===== src/rtl/vga_pkg.sv =====
// Shared VGA definitions: raster geometry, sync polarity, packed colour type
// and the RGB332 to 24-bit colour expansion.
package vga_pkg;

  localparam int H_ACTIVE = 640;
  localparam int V_ACTIVE = 480;
  localparam bit SYNC_ACTIVE_LOW = 1'b1;

  typedef struct packed {
    logic [7:0] r;
    logic [7:0] g;
    logic [7:0] b;
  } rgb_t;

  // Bit replication spreads each field over the full 8-bit range.
  function automatic rgb_t rgb332_expand(input logic [7:0] d);
    rgb_t c;
    c.r = {d[7:5], d[7:5], d[7:6]};
    c.g = {d[4:2], d[4:2], d[4:3]};
    c.b = {4{d[1:0]}};
    return c;
  endfunction

endpackage


===== src/rtl/sync_delay.sv =====
// Fixed-depth shift register for the raster control bits, so they leave the
// block together with the pixel they were sampled with.
module sync_delay #(
  parameter int              DEPTH   = 3,
  parameter int              W       = 3,
  parameter logic [W-1:0]    RST_VAL = '0
) (
  input  logic         clk,
  input  logic         rst,
  input  logic [W-1:0] d,
  output logic [W-1:0] q
);

  logic [W-1:0] sr [DEPTH];

  always_ff @(posedge clk or posedge rst) begin
    if (rst) begin
      for (int i = 0; i < DEPTH; i++) sr[i] <= RST_VAL;
    end else begin
      sr[0] <= d;
      for (int i = 1; i < DEPTH; i++) sr[i] <= sr[i-1];
    end
  end

  assign q = sr[DEPTH-1];

endmodule


===== src/rtl/image_pixel_fetch.sv =====
// Maps raster (x,y) onto pixel-ROM reads for a centred image, expands the ROM
// word to r/g/b and keeps syncs, blank and colour aligned at 3 cycles latency.
module image_pixel_fetch
  import vga_pkg::*;
#(
  parameter int          IMAGE_WIDTH  = 400,
  parameter int          IMAGE_HEIGHT = 400,
  parameter int          H_ACTIVE     = vga_pkg::H_ACTIVE,
  parameter int          V_ACTIVE     = vga_pkg::V_ACTIVE,
  parameter int          RGBFormat    = 1,
  parameter int          ADDR_W       = 18,
  parameter logic [23:0] BG_COLOR     = 24'h000000
) (
  input  logic              clk,
  input  logic              reset,
  input  logic [9:0]        x,
  input  logic [9:0]        y,
  input  logic              hsync_i,
  input  logic              vsync_i,
  input  logic              blank_b_i,
  output logic [ADDR_W-1:0] mem_addr,
  output logic              mem_rd_en,
  input  logic [7:0]        mem_rdata,
  output logic              hsync_o,
  output logic              vsync_o,
  output logic              blank_b_o,
  output logic [7:0]        r,
  output logic [7:0]        g,
  output logic [7:0]        b,
  output logic              frame_done
);

  localparam int          X0_I = (H_ACTIVE - IMAGE_WIDTH) / 2;
  localparam int          Y0_I = (V_ACTIVE - IMAGE_HEIGHT) / 2;
  localparam logic [9:0]  X0   = 10'(X0_I);
  localparam logic [9:0]  X1   = 10'(X0_I + IMAGE_WIDTH);
  localparam logic [9:0]  Y0   = 10'(Y0_I);
  localparam logic [9:0]  Y1   = 10'(Y0_I + IMAGE_HEIGHT);
  localparam logic [ADDR_W-1:0] LAST = ADDR_W'(IMAGE_WIDTH * IMAGE_HEIGHT - 1);

  logic              synced;
  logic              at_origin;
  logic              in_win;
  logic [ADDR_W-1:0] cnt;
  logic [ADDR_W-1:0] addr_now;
  logic [ADDR_W-1:0] cnt_next;
  logic              win1, win2;
  logic              last1, last2;
  logic              blank1, blank2;
  rgb_t              pix;
  logic [2:0]        ctl_q;

  // Until the first (0,0) after reset the counter has no frame reference, so
  // the window is suppressed and the output shows background only.
  assign at_origin = (x == 10'd0) && (y == 10'd0);
  assign in_win    = blank_b_i && (synced || at_origin) &&
                     (x >= X0) && (x < X1) && (y >= Y0) && (y < Y1);
  assign addr_now  = at_origin ? '0 : cnt;
  assign cnt_next  = (in_win && (addr_now != LAST)) ? addr_now + ADDR_W'(1) : addr_now;

  // ROM interface: a read is issued whenever mem_rd_en is high, there is no
  // back-pressure, and mem_rdata holds that word exactly one cycle later.
  always_ff @(posedge clk or posedge reset) begin
    if (reset) begin
      synced    <= 1'b0;
      cnt       <= '0;
      mem_addr  <= '0;
      mem_rd_en <= 1'b0;
      win1      <= 1'b0;
      last1     <= 1'b0;
      blank1    <= 1'b0;
      win2      <= 1'b0;
      last2     <= 1'b0;
      blank2    <= 1'b0;
      r         <= 8'h00;
      g         <= 8'h00;
      b         <= 8'h00;
      frame_done <= 1'b0;
    end else begin
      synced    <= synced | at_origin;
      cnt       <= cnt_next;
      mem_addr  <= addr_now;
      mem_rd_en <= in_win;
      win1      <= in_win;
      last1     <= in_win && (addr_now == LAST);
      blank1    <= blank_b_i;
      win2      <= win1;
      last2     <= last1;
      blank2    <= blank1;
      r         <= pix.r;
      g         <= pix.g;
      b         <= pix.b;
      frame_done <= last2;
    end
  end

  always_comb begin
    pix = rgb_t'(BG_COLOR);
    if (!blank2) begin
      pix = '0;
    end else if (win2) begin
      if (RGBFormat == 1) pix = rgb332_expand(mem_rdata);
      else                pix = '{r: mem_rdata, g: mem_rdata, b: mem_rdata};
    end
  end

  sync_delay #(
    .DEPTH   (3),
    .W       (3),
    .RST_VAL ({SYNC_ACTIVE_LOW, SYNC_ACTIVE_LOW, 1'b0})
  ) u_sync_delay (
    .clk (clk),
    .rst (reset),
    .d   ({hsync_i, vsync_i, blank_b_i}),
    .q   (ctl_q)
  );

  assign {hsync_o, vsync_o, blank_b_o} = ctl_q;

endmodule


===== config.mk =====
export PLATFORM = asap7
export DESIGN_NAME = image_pixel_fetch
export DESIGN_NICKNAME = d
export VERILOG_FILES = /design/src/rtl/vga_pkg.sv /design/src/rtl/sync_delay.sv /design/src/rtl/image_pixel_fetch.sv
export SDC_FILE = /design/constraint.sdc
export NUM_CORES = 1
export LEC_CHECK = 0
export ABC_AREA = 1
export BUFFER_PORTS_ARGS = -buffer_cell BUFx3_ASAP7_75t_R
export CORE_ASPECT_RATIO = 0.6
export CORE_UTILIZATION = 30
export CORNER = BC
export CTS_CLUSTER_DIAMETER = 50
export DETAILED_ROUTE_END_ITERATION = 10
export GPL_ROUTABILITY_DRIVEN = 0
export GPL_TIMING_DRIVEN = 0
export SLEW_MARGIN = 5
export SYNTH_ARGS = -nofsm -noshare
export SYNTH_HDL_FRONTEND = slang
export SYNTH_HIERARCHICAL = 1
export SYNTH_MINIMUM_KEEP_SIZE = 0
export SYNTH_SLANG_ARGS = --single-unit

===== constraint.sdc =====
# times in ps, capacitances in fF
create_clock -name clk -period 780 [get_ports clk]
set_clock_uncertainty 15 [all_clocks]
set_input_delay 156 -clock clk [delete_from_list [all_inputs] [get_ports clk]]
set_output_delay 156 -clock clk [all_outputs]
set_load 1 [all_outputs]

Word level (Yosys, flattened, before mapping)
Index checks and enable logic that the tools add are counted.

$lt $le $gt $ge: 4. Equality and inequality tests: 2. Add/subtract/negate cells: 1. Mux-type cells: 4. Reductions and logical operators: 11. Bitwise gates (word level): 1.

Operators by type and width (number): 24-bit two-way mux (2); 18-bit two-way mux (2); 10-bit zero test (2); 18-bit by 1-bit adder with 18-bit output, second input constant (1); 18-bit equality test, second input constant (1); 18-bit inequality test, second input constant (1); 10-bit by 6-bit >= comparator with 1-bit output, second input constant (1); 10-bit by 7-bit >= comparator with 1-bit output, second input constant (1); 10-bit < comparator, second input constant (1); 10-bit by 9-bit < comparator with 1-bit output, second input constant (1); 1-bit logical AND (8); 1-bit logical OR (1); 1-bit OR (1).

Bits of input ports: 33. Flip-flop bits (word level): 77. Logic and storage cells: 39. Output and inout port bits: 47.

Longest topological paths before layout
Gate-level depths: netlist of the first run.

Depth in word-level cells: 10. Mapped depth: 12. Mapped depth without buffers: 12.

Cells and area by module
Netlist of the first run, hierarchy kept.

Modules (own cells, without submodules): image_pixel_fetch (area each 42.413 sq um, cells each 304, seq. area each 19.712 sq um, instances 1); sync_delay (area each 4.403 sq um, cells each 23, seq. area each 3.412 sq um, instances 1).

Least setup slack after synthesis of the first run
No wires, ideal clock.

Path kind: input-to-reg. Start point: input x[0]. End point: register cnt[3]. Arrival: 352.9 ps. Cell stages on the path: 12. Library setup time: 15.1 ps. Path buffers: 2. Setup slack: 397.0 ps. Data required time: 749.9 ps. Cells stage by stage: NOR2x1 -> NAND2x2 -> NOR3x2 -> NAND2x2 -> BUFx6f -> AND2x4 -> NAND2x2 -> NOR2x2 -> AOI21x1 -> BUFx6f -> NAND2x2 -> XOR2x1.

Elaborated cells on any way between the ends: 15. Those cells by class: 1 x add/sub; 2 x order compare; 1 x eq/ne; 2 x mux; 9 x reduce/logical.

RTL lines: start: declaration (RTL line image_pixel_fetch.sv:16) `input logic [9:0] x,`; 10-bit zero test (RTL line image_pixel_fetch.sv:55) `assign at_origin = (x == 10'd0) && (y == 10'd0);`; 1-bit logical AND (RTL line image_pixel_fetch.sv:55); 18-bit two-way mux (RTL line image_pixel_fetch.sv:58) `assign addr_now = at_origin ? '0 : cnt;`; named net addr_now[17] (RTL line image_pixel_fetch.sv:45) `logic [ADDR_W-1:0] addr_now;`; 18-bit inequality test (RTL line image_pixel_fetch.sv:59) `assign cnt_next = (in_win && (addr_now != LAST)) ? addr_now + ADDR_W'(1) : addr_now;`; 1-bit logical AND (RTL line image_pixel_fetch.sv:59); 18-bit two-way mux (RTL line image_pixel_fetch.sv:59); named net cnt_next[3] (RTL line image_pixel_fetch.sv:46) `logic [ADDR_W-1:0] cnt_next;`; end signal: assignment (RTL line image_pixel_fetch.sv:81) `cnt <= cnt_next;`; end: declaration (RTL line image_pixel_fetch.sv:44) `logic [ADDR_W-1:0] cnt;`.

The timed path passes the listed nets, and every way through them passes these cells.

Worst setup path in the final report of the first run
Start point: input y[8]. End point: register cnt[3].

Cells in the longest elaborated chain, start to end: 10. Elaborated cells on any way between the ends: 15. Those cells by class: 1 x add/sub; 2 x order compare; 1 x eq/ne; 2 x mux; 9 x reduce/logical.

Ends and longest elaborated chain: start: declaration (RTL line image_pixel_fetch.sv:17) `input logic [9:0] y,`; parallel branches: the longest is 9 deep, another holds 18-bit by 1-bit adder with 18-bit output; 18-bit two-way mux * (RTL line image_pixel_fetch.sv:59); named net cnt_next[3] (RTL line image_pixel_fetch.sv:46).

Mark *: on every way through the listed nets, which the timed path passes.

==> qor.csv, run 1 <==
metric,value,unit
die footprint,212,um2
# port buffers,79,
M4 routed WL,90,um
Skew-Pair Late Insertion Delay,46,ps
Max IR drop VDD,1.22,mV
Setup Crit Path Kind,in2reg,
CTS Sinks,61,
first-pass GRT wire length,1340,um
Worst R2R Path Depth,8,
largest family of logic cells by synthesized area,simple AND/OR/NAND/NOR gates,
# Post-CTS Setup Buffers,0,
n_diodes,0,
Row Count,35,
H-tree depth,3,
HPWL after DPL,683,um
Slew HR,61.8,%
CTS resizes,0,
RSZ-0062 raised after global routing,false,
Synth Flop Type,DFFASRHQNx1,
Post-Syn Instances,327,
worst r2r src,cnt[9],
WL M2,369,um
via/cell ratio,5.17,
worst setup path start,y[8],
chip width,18.1,um
Avg Inst Size Synth,0.143,um2
minimum clock period,376,ps
Ports,80,
fillers,731,
remaining antenna violation count,0,
post-synth cell types,29,
CP arrival,392,ps
final setup vio count,0,
placed cells,537,
largest net degree at the start of global routing,21,
number of global-route vias before repair,2824,
"Period Utilization, post-route",48.3,%
1st-iter DRT viols,33,
register area share after synthesis,49.4,%
wire per inst,1.50,um
CP required,796,ps
fin. max-slew vios,0,
Pwr per Cell Area,4600,nW/um2
cts bufs inserted,9,
nets,511,
DRT Pass-1 Iters,4,
post-synthesis xor/xnor area fraction,3.83,%
Overall Global Routing Usage,5.08,%
Finished Core Util,39.8,%
area grow syn2layout,29.1,%
Die Ht,11.7,um
crit path max fanout,10,
achievable frequency,2660,MHz
CP Capture Type,flop,
Placeable Area,152,um2
#FFs+latches synth,61,
status,"complete, no violations",
clk slew on worst S/H paths,16,ps
Total Power,0.000278,W
max-cap viol count,0,
share of layout cells above drive strength 1,36.4,%
Initial Util,30.8,%
detailed-route wire length,831,um
asr flop ratio synth,100,%
hold depth,1,
worst slew pin tran,122,ps
Hold Slack,15.4,ps
hold_sp,last1,
Fin. Hold Viols,0,
Setup TNS,0,ps
compound-cell area share of the yosys netlist,5.89,%
Bufs on Longest Clock Path,2,
vias after detailed routing,2861,
synthesized cell area,46.8,um2
P_leak,32.6,nW
DRC,0,
"Cell Count, Final, Fillers Out",553,
GR Overflow Total,0,
Hold Path Class,reg2reg,
Ys Warns,33,
type of origin of the critical path,input pin,
Adder-Cell Fraction of Synth Area,0,%
Root Driver,BUFx4,
M3 WL post-DR,329,um
cts hold-fix bufs,0,
CTS tree,done,
post-synthesis simple-gate area fraction,28.4,%
-- worst max-delay path, stage by stage --
cell and delay [ps]:
BUFx3 10, NOR2x1 11, NAND2x2 15, NOR3x2 27, NAND2x2 22, NAND2x2 12
NOR2x1 19, NAND2x2 12, NOR2x2 15, AOI21x1 28, BUFx6f 29, NAND2x2 11
XOR2x1 17
-- state kept, by name, indices dropped and copies added (netlist names), 2 cells and up --
register	flops
g	3
mem_addr	18
u_sync_delay/q	3
r	3
b	2
u_sync_delay/sr	6
cnt	18
-- power by group --
part | internal (W) | total (W) | leakage (nW) | switching (W)
logic | 0.0000340 | 0.0000782 | 24.5 | 0.0000442
clock network | 0.0000414 | 0.0000867 | 1.25 | 0.0000453
registers | 0.000106 | 0.000113 | 6.90 | 0.00000710
total | 0.000182 | 0.000278 | 32.6 | 0.0000966
-- cell families (layout without fill, tap and decap cells) --
family                    count (synthesis)  after routing
DFF                                      61             61
and+or+nand+nor                         122            122
AOI/OAI and AO/OA                        24             24
other                                     2             61
buffers and inverters                   107            204
xor gates and xnor gates                 11             11
-- metal layers --
layer / vias to the layer above / global-route usage, % / part of all wire, %
M1: 1171 / - / -
M2: 1501 / 12.9 / 44
M3: 144 / 8.10 / 40
M4: 45 / 2.37 / 11
M5: 0 / 1.97 / 4.9
M6: 0 / 0 / 0
M7: - / 0 / 0
-- path summary, 6_finish.rpt --
kind,endpoint,slack [ps]
setup / recovery,cnt[3],404
hold / removal,last2,15
setup reg to reg,cnt[3],536
hold reg to reg,last2,15
max in group asynchronous,cnt[17],557
min in group asynchronous,u_sync_delay/sr[3],94
-- synthesized netlist by cell type (4+ instances only) --
cell | number | area [um2]
INVx3 | 10 | 0.729
OAI21x1 | 8 | 0.933
NOR2x1 | 22 | 1.92
INVx1 | 74 | 3.24
NAND2x2 | 11 | 1.60
NOR3x1 | 4 | 0.642
NOR2x2 | 9 | 1.31
XNOR2x2 | 6 | 0.962
AND2x2 | 9 | 0.787
AND3x1 | 14 | 1.22
BUFx2 | 19 | 1.39
NAND3x1 | 7 | 1.12
DFFASRHQNx1 | 61 | 23.1
NAND2x1 | 36 | 3.15
AOI21x1 | 13 | 1.52
-- cells in the final DEF, fill, tap and decap left out, drive strengths merged --
| master | instances |
|---|---|
| BUF | 113 |
| INV | 91 |
| DFFASRHQN | 61 |
| TIEHI | 61 |
| NAND2 | 47 |
| NOR2 | 31 |
| AND3 | 14 |
| AOI21 | 13 |
| AND2 | 12 |
| OAI21 | 8 |
| NAND3 | 8 |
| XNOR2 | 6 |
| NOR3 | 5 |
| XOR2 | 5 |
| AND4 | 3 |
| AO21 | 1 |
| OR2 | 1 |
| OA21 | 1 |
| OA211 | 1 |
| AND5 | 1 |
-- through the flow --
stage          cell area, um2  setup slack [ps]
2_1_floorplan            49.4               397
3_3_place_gp             58.3               362
3_5_place_dp             58.8               360
4_1_cts                  60.4               407
5_1_grt                  60.4               396
6_report                 60.4               404
-- cell type report --
class                      instances  area, um2  area share (%)
tap                               70       2.04            3.38
tie                               61       2.67            4.41
inverter                          86       4.08            6.75
timing repair buffer              81       7.38            12.2
clock inverter                     5      0.408           0.675
clock buffer                      11       1.22            2.03
sequential                        61       23.1            38.3
buffer                            21       1.68            2.77
multi-input combinational        157       17.8            29.5
No activity file was read; power rests on OpenSTA's default activity.
==> run 2: changes to the inputs <==
--- a/config.mk
+++ b/config.mk
@@ -5,7 +5,7 @@
 export SDC_FILE = /design/constraint.sdc
 export NUM_CORES = 1
 export LEC_CHECK = 0
-export ABC_AREA = 1
+export ABC_AREA = 0
 export BUFFER_PORTS_ARGS = -buffer_cell BUFx3_ASAP7_75t_R
 export CORE_ASPECT_RATIO = 0.6
 export CORE_UTILIZATION = 30
==> constraint.sdc (replaced) <==
# times in ps, capacitances in fF
create_clock -name clk -period 340 [get_ports clk]
set_clock_uncertainty 15 [all_clocks]
set_input_delay 68 -clock clk [delete_from_list [all_inputs] [get_ports clk]]
set_output_delay 68 -clock clk [all_outputs]
set_load 1 [all_outputs]
==> qor.csv, run 2 <==
metric,value,unit
status,"complete, no violations",
slowest CP cell,DFFASRHQNx1,
Setup TNS,0,ps
CTS resizes,0,
"most common cell after layout, fill and taps aside",BUFx3,
Overall Global Routing Usage,5.07,%
register area share after synthesis,61.0,%
detailed-route wire length,688,um
HPWL after DPL,546,um
Root Driver,BUFx4,
WL M2,283,um
Avg Inst Size Synth,0.161,um2
Setup Crit Path Kind,reg2reg,
Max IR drop VDD,3.26,mV
pre-CTS setup slack,19.0,ps
Skew-Pair Late Insertion Delay,46,ps
clk slew on worst S/H paths,16,ps
worst setup margin,51.9,ps
wire per inst,1.51,um
Hold Slack,3.09,ps
fin. max-slew vios,0,
Largest regs,"cnt (18), mem_addr (18), u_sync_delay/sr (6)",
remaining antenna violation count,0,
1st-iter DRT viols,37,
asr flop ratio synth,100,%
Synth Flop Type,DFFASRHQNx1,
final setup vio count,0,
Finished Core Util,42.7,%
crit path max fanout,5,
"Period Utilization, post-route",84.7,%
share of layout cells above drive strength 1,41.7,%
largest net degree at the start of global routing,20,
minimum clock period,288,ps
Die Ht,10.7,um
M3 WL post-DR,283,um
cts bufs inserted,9,
CTS tree,done,
# Post-CTS Setup Buffers,0,
first-pass GRT wire length,1140,um
Slew HR,75.7,%
Hold Path Class,in2reg,
via/cell ratio,5.45,
Synth top area share,61.0,%
synthesized cell area,37.9,um2
Worst path max stage delay,56,ps
area grow syn2layout,36.4,%
vias after detailed routing,2478,
Pwr per Cell Area,16100,nW/um2
achievable frequency,3470,MHz
#FFs+latches synth,61,
RSZ-0062 raised after global routing,false,
Ports,80,
synth top area cells,"DFFASRHQNx1, NOR2x1, INVx1",
CP required,356,ps
reg2reg setup slack,52,ps
type of origin of the critical path,flop,
GR Overflow Total,0,
Placeable Area,121,um2
die footprint,177,um2
worst path cell trace,OR3x1 -> OR4x1 -> OR5x1 -> OR5x1 -> OR4x1 -> XNOR2x1,
number of global-route vias before repair,2421,
CP Capture Type,flop,
post-synth cell types,26,
Synth area leader,DFFASRHQNx1,
H-tree depth,3,
most common cell in the netlist,DFFASRHQNx1,
Initial Util,31.3,%
chip width,16.5,um
CTS Sinks,61,
most frequent cells in the layout,"BUFx3, DFFASRHQNx1, TIEHIx1",
Ys Warns,33,
Post-Syn Instances,236,
most frequent cells after synthesis,"DFFASRHQNx1, INVx1, BUFx2, NOR2x1, OR3x1",
worst slew pin tran,77.8,ps
n_diodes,0,
Bufs on Longest Clock Path,2,
Row Count,31,
DRC,0,
cts hold-fix bufs,0,
DRT Pass-1 Iters,2,
CP arrival,304,ps
Total Power,0.000835,W
M4 routed WL,94,um
fillers,629,
Fin. Hold Viols,0,
# port buffers,79,
P_leak,26.9,nW
nets,421,
max-cap viol count,0,
run 2: cell types whose count changed in the layout (fill, tap and decap cells not counted), moves of 4 or more:
cell     previous run  this run
OR2x2               1         6
NAND2x1            36         2
OR3x1               0        13
INVx1              74        37
OR4x1               0        10
OR5x1               0         4
OA21x2              1         5
OAI21x1             8         3
AND3x1             14         1
XNOR2x1             0         6
AOI21x1            13         1
NAND3x1             7         0
NOR2x2              9         0
NAND2x2            11         0
run 2: through the flow:
step | cell area (um2) | std cells
3_3_place_gp | 49.2 | 436
2_1_floorplan | 40.5 | 295
4_1_cts | 51.7 | 455
3_5_place_dp | 49.8 | 439
5_1_grt | 51.7 | 455
6_report | 51.7 | 455
run 2: layout make-up:
class                      count  area, um2  area share [%]
sequential                    61       23.1            44.7
inverter                      47       2.35            4.54
tap                           62       1.81            3.49
timing repair buffer          82       7.46            14.4
tie                           61       2.67            5.16
buffer                        25       1.87            3.61
clock buffer                  14       1.81            3.49
clock inverter                 2      0.146           0.282
multi-input combinational    101       10.5            20.3
run 2: final timing paths:
path | startpoint | end | cells after the start
worst max-delay path | cnt[0] | cnt[15] | 6
max in group asynchronous | reset | mem_addr[5] | 4
min in group asynchronous | reset | u_sync_delay/sr[3] | 2
worst min-delay path | vsync_i | u_sync_delay/sr[7] | 1
worst min register to register | last2 | frame_done | 1
worst max register to register | cnt[0] | cnt[15] | 6
run 2: cell families after synthesis:
kind of cell    Yosys count  share of synthesized area, %
compound gates           16                          4.65
other cells               2                         0.231
xor+xnor                 11                          4.88
simple gates             74                          18.1
flops                    61                          61.0
buf+inv                  72                          11.1
run 2: power breakdown:
group	total, W	internal [W]	switching [W]
Sequential	0.000373	0.000327	0.0000463
Clock	0.000230	0.000135	0.0000951
Combinational	0.000232	0.000132	0.000100
Total	0.000835	0.000594	0.000242
run 2: critical path, delay by kind of cell (launching register included):
kind	cells	cell delay, ps
and+or+nand+nor	5	192
xor gates and xnor gates	1	10
DFF	1	56
run 2: per-layer routing:
layer | track usage [%] | vias to the layer above | share of wire (%)
M6 | 0 | 0 | 0
M2 | 11.7 | 1351 | 41
M4 | 3.44 | 36 | 14
M1 | - | 948 | -
M7 | 0 | - | 0
M3 | 8.25 | 143 | 41
M5 | 1.88 | 0 | 3.9
==> run 3: changes to the inputs <==
==> constraint.sdc (replaced) <==
# times in ps, capacitances in fF
create_clock -name clk -period 230 [get_ports clk]
set_clock_uncertainty 15 [all_clocks]
set_input_delay 46 -clock clk [delete_from_list [all_inputs] [get_ports clk]]
set_output_delay 46 -clock clk [all_outputs]
set_load 1 [all_outputs]
==> qor.csv, run 3 (synthesis results as in run 2) <==
metric,value,unit
n_diodes,0,
Worst R2R Path Depth,8,
Row Count,31,
HPWL after DPL,534,um
Pwr per Cell Area,23200,nW/um2
hold depth,3,
Total Power,0.00125,W
achievable frequency,3850,MHz
Worst path max stage delay,44,ps
type of origin of the critical path,flop,
Root Driver,BUFx4,
1st-iter DRT viols,69,
Largest regs,"cnt (18), mem_addr (18), u_sync_delay/sr (6)",
Setup Crit Path Kind,reg2reg,
final setup vio count,17,
CTS tree,done,
placed cells,437,
RSZ-0062 raised after global routing,true,
most frequent cells in the layout,"BUFx3, DFFASRHQNx1, TIEHIx1",
M4 routed WL,96,um
cts bufs inserted,9,
Die Ht,10.7,um
vias after detailed routing,2548,
wire per inst,1.49,um
"Period Utilization, post-route",113,%
fillers,645,
H-tree depth,3,
area grow syn2layout,42.4,%
"CP delay by family, top",simple AND/OR/NAND/NOR gates,
stages on the worst setup path,8,
Bufs on Longest Clock Path,2,
chip width,16.5,um
CP Buf/Inv Count,2,
worst path cell trace,OR3x1 -> OR4x1 -> BUFx3 -> NOR3x1 -> AND4x2 -> OR5x1 -> BUFx3 -> XNOR2x2,
Placeable Area,121,um2
DRT Pass-1 Iters,2,
Fin. Hold Viols,0,
via/cell ratio,5.35,
crit path max fanout,5,
status,"complete, but fails checks",
P_leak,29.3,nW
CP required,247,ps
violated checks,negative setup slack,
nets,443,
remaining antenna violation count,0,
Max IR drop VDD,4.25,mV
max-cap viol count,0,
# port buffers,79,
die footprint,177,um2
Initial Util,31.3,%
"Cell Count, Final, Fillers Out",476,
"most common cell after layout, fill and taps aside",BUFx3,
WL M2,296,um
Ports,80,
fin. max-slew vios,0,
CP most frequent cell,BUFx3,
CP Capture Type,flop,
worst setup margin,-29.5,ps
worst slew pin tran,66.9,ps
detailed-route wire length,710,um
Hold Path Class,in2reg,
DRC,0,
share of layout cells above drive strength 1,46.1,%
slowest CP cell,DFFASRHQNx1,
number of global-route vias before repair,2491,
M3 WL post-DR,292,um
minimum clock period,259,ps
clk slew on worst S/H paths,14,ps
CP arrival,277,ps
Overall Global Routing Usage,5.26,%
Slew HR,79.1,%
CTS Sinks,61,
first-pass GRT wire length,1150,um
GR Overflow Total,0,
Skew-Pair Late Insertion Delay,45,ps
largest net degree at the start of global routing,36,
run 3: changes by cell type in the layout (fill, tap and decap cells not counted), moves of 2 or more:
cell	delta
INVx3	-2
NOR2x1	-4
BUFx2	+17
NOR2x2	+4
BUFx3	+5
run 3: worst min-delay path: cells and delay by family:
family,cells,cell delay (ps)
buf+inv,3,33
run 3: routing by layer:
metal  vias to the layer above  global-route usage (%)  share of wire, %
M1                         993                       -                 -
M2                        1382                    11.9                42
M3                         141                    8.62                41
M4                          32                    3.83                14
M5                           0                    1.85               3.4
M6                           0                       0                 0
M7                           -                       0                 0
run 3: final timing paths:
path,start,endpoint,slack [ps]
worst max-delay path,cnt[3],cnt[13],-29
worst min-delay path,hsync_i,u_sync_delay/sr[8],7
worst max register to register,cnt[3],cnt[13],-29
worst min register to register,last1,last2,14
max in group asynchronous,reset,mem_addr[14],137
min in group asynchronous,reset,mem_addr[6],9
run 3: area by class of cell:
class	count	area [um2]	share of cell area, %
sequential	61	23.1	42.8
multi-input combinational	101	10.8	20.1
tie	61	2.67	4.94
clock buffer	15	1.82	3.38
timing repair buffer	105	9.36	17.3
buffer	24	2.01	3.73
tap	62	1.81	3.35
inverter	47	2.36	4.37
run 3: metrics by stage:
stage               setup TNS [ps]  hold WS (ps)  area [um2]  setup slack, ps  util [%]
global route                  -536          3.95        54.0            -36.4      44.6
floorplan                     -493          15.8        41.0            -34.9         -
detailed placement            -886          16.2        50.0            -58.6      41.3
global placement              -862          16.2        49.7            -56.7      41.0
finish                        -438          7.23        54.0            -29.5      44.6
CTS                           -405          5.28        53.9            -27.3      44.5
run 3: power breakdown:
part	internal (W)	switching, W	total [W]
logic	0.000217	0.000167	0.000385
registers	0.000484	0.0000600	0.000544
clock network	0.000191	0.000134	0.000325
run 3: timing repair:
action                                  CTS  global route
hold buffers                             16             0
gates resized for setup                   6             0
endpoints found under the hold margin    35             0
endpoints found under the setup margin   18            18
cloned                                    1             0
setup buffers                             7             1
pin swaps                                12             6
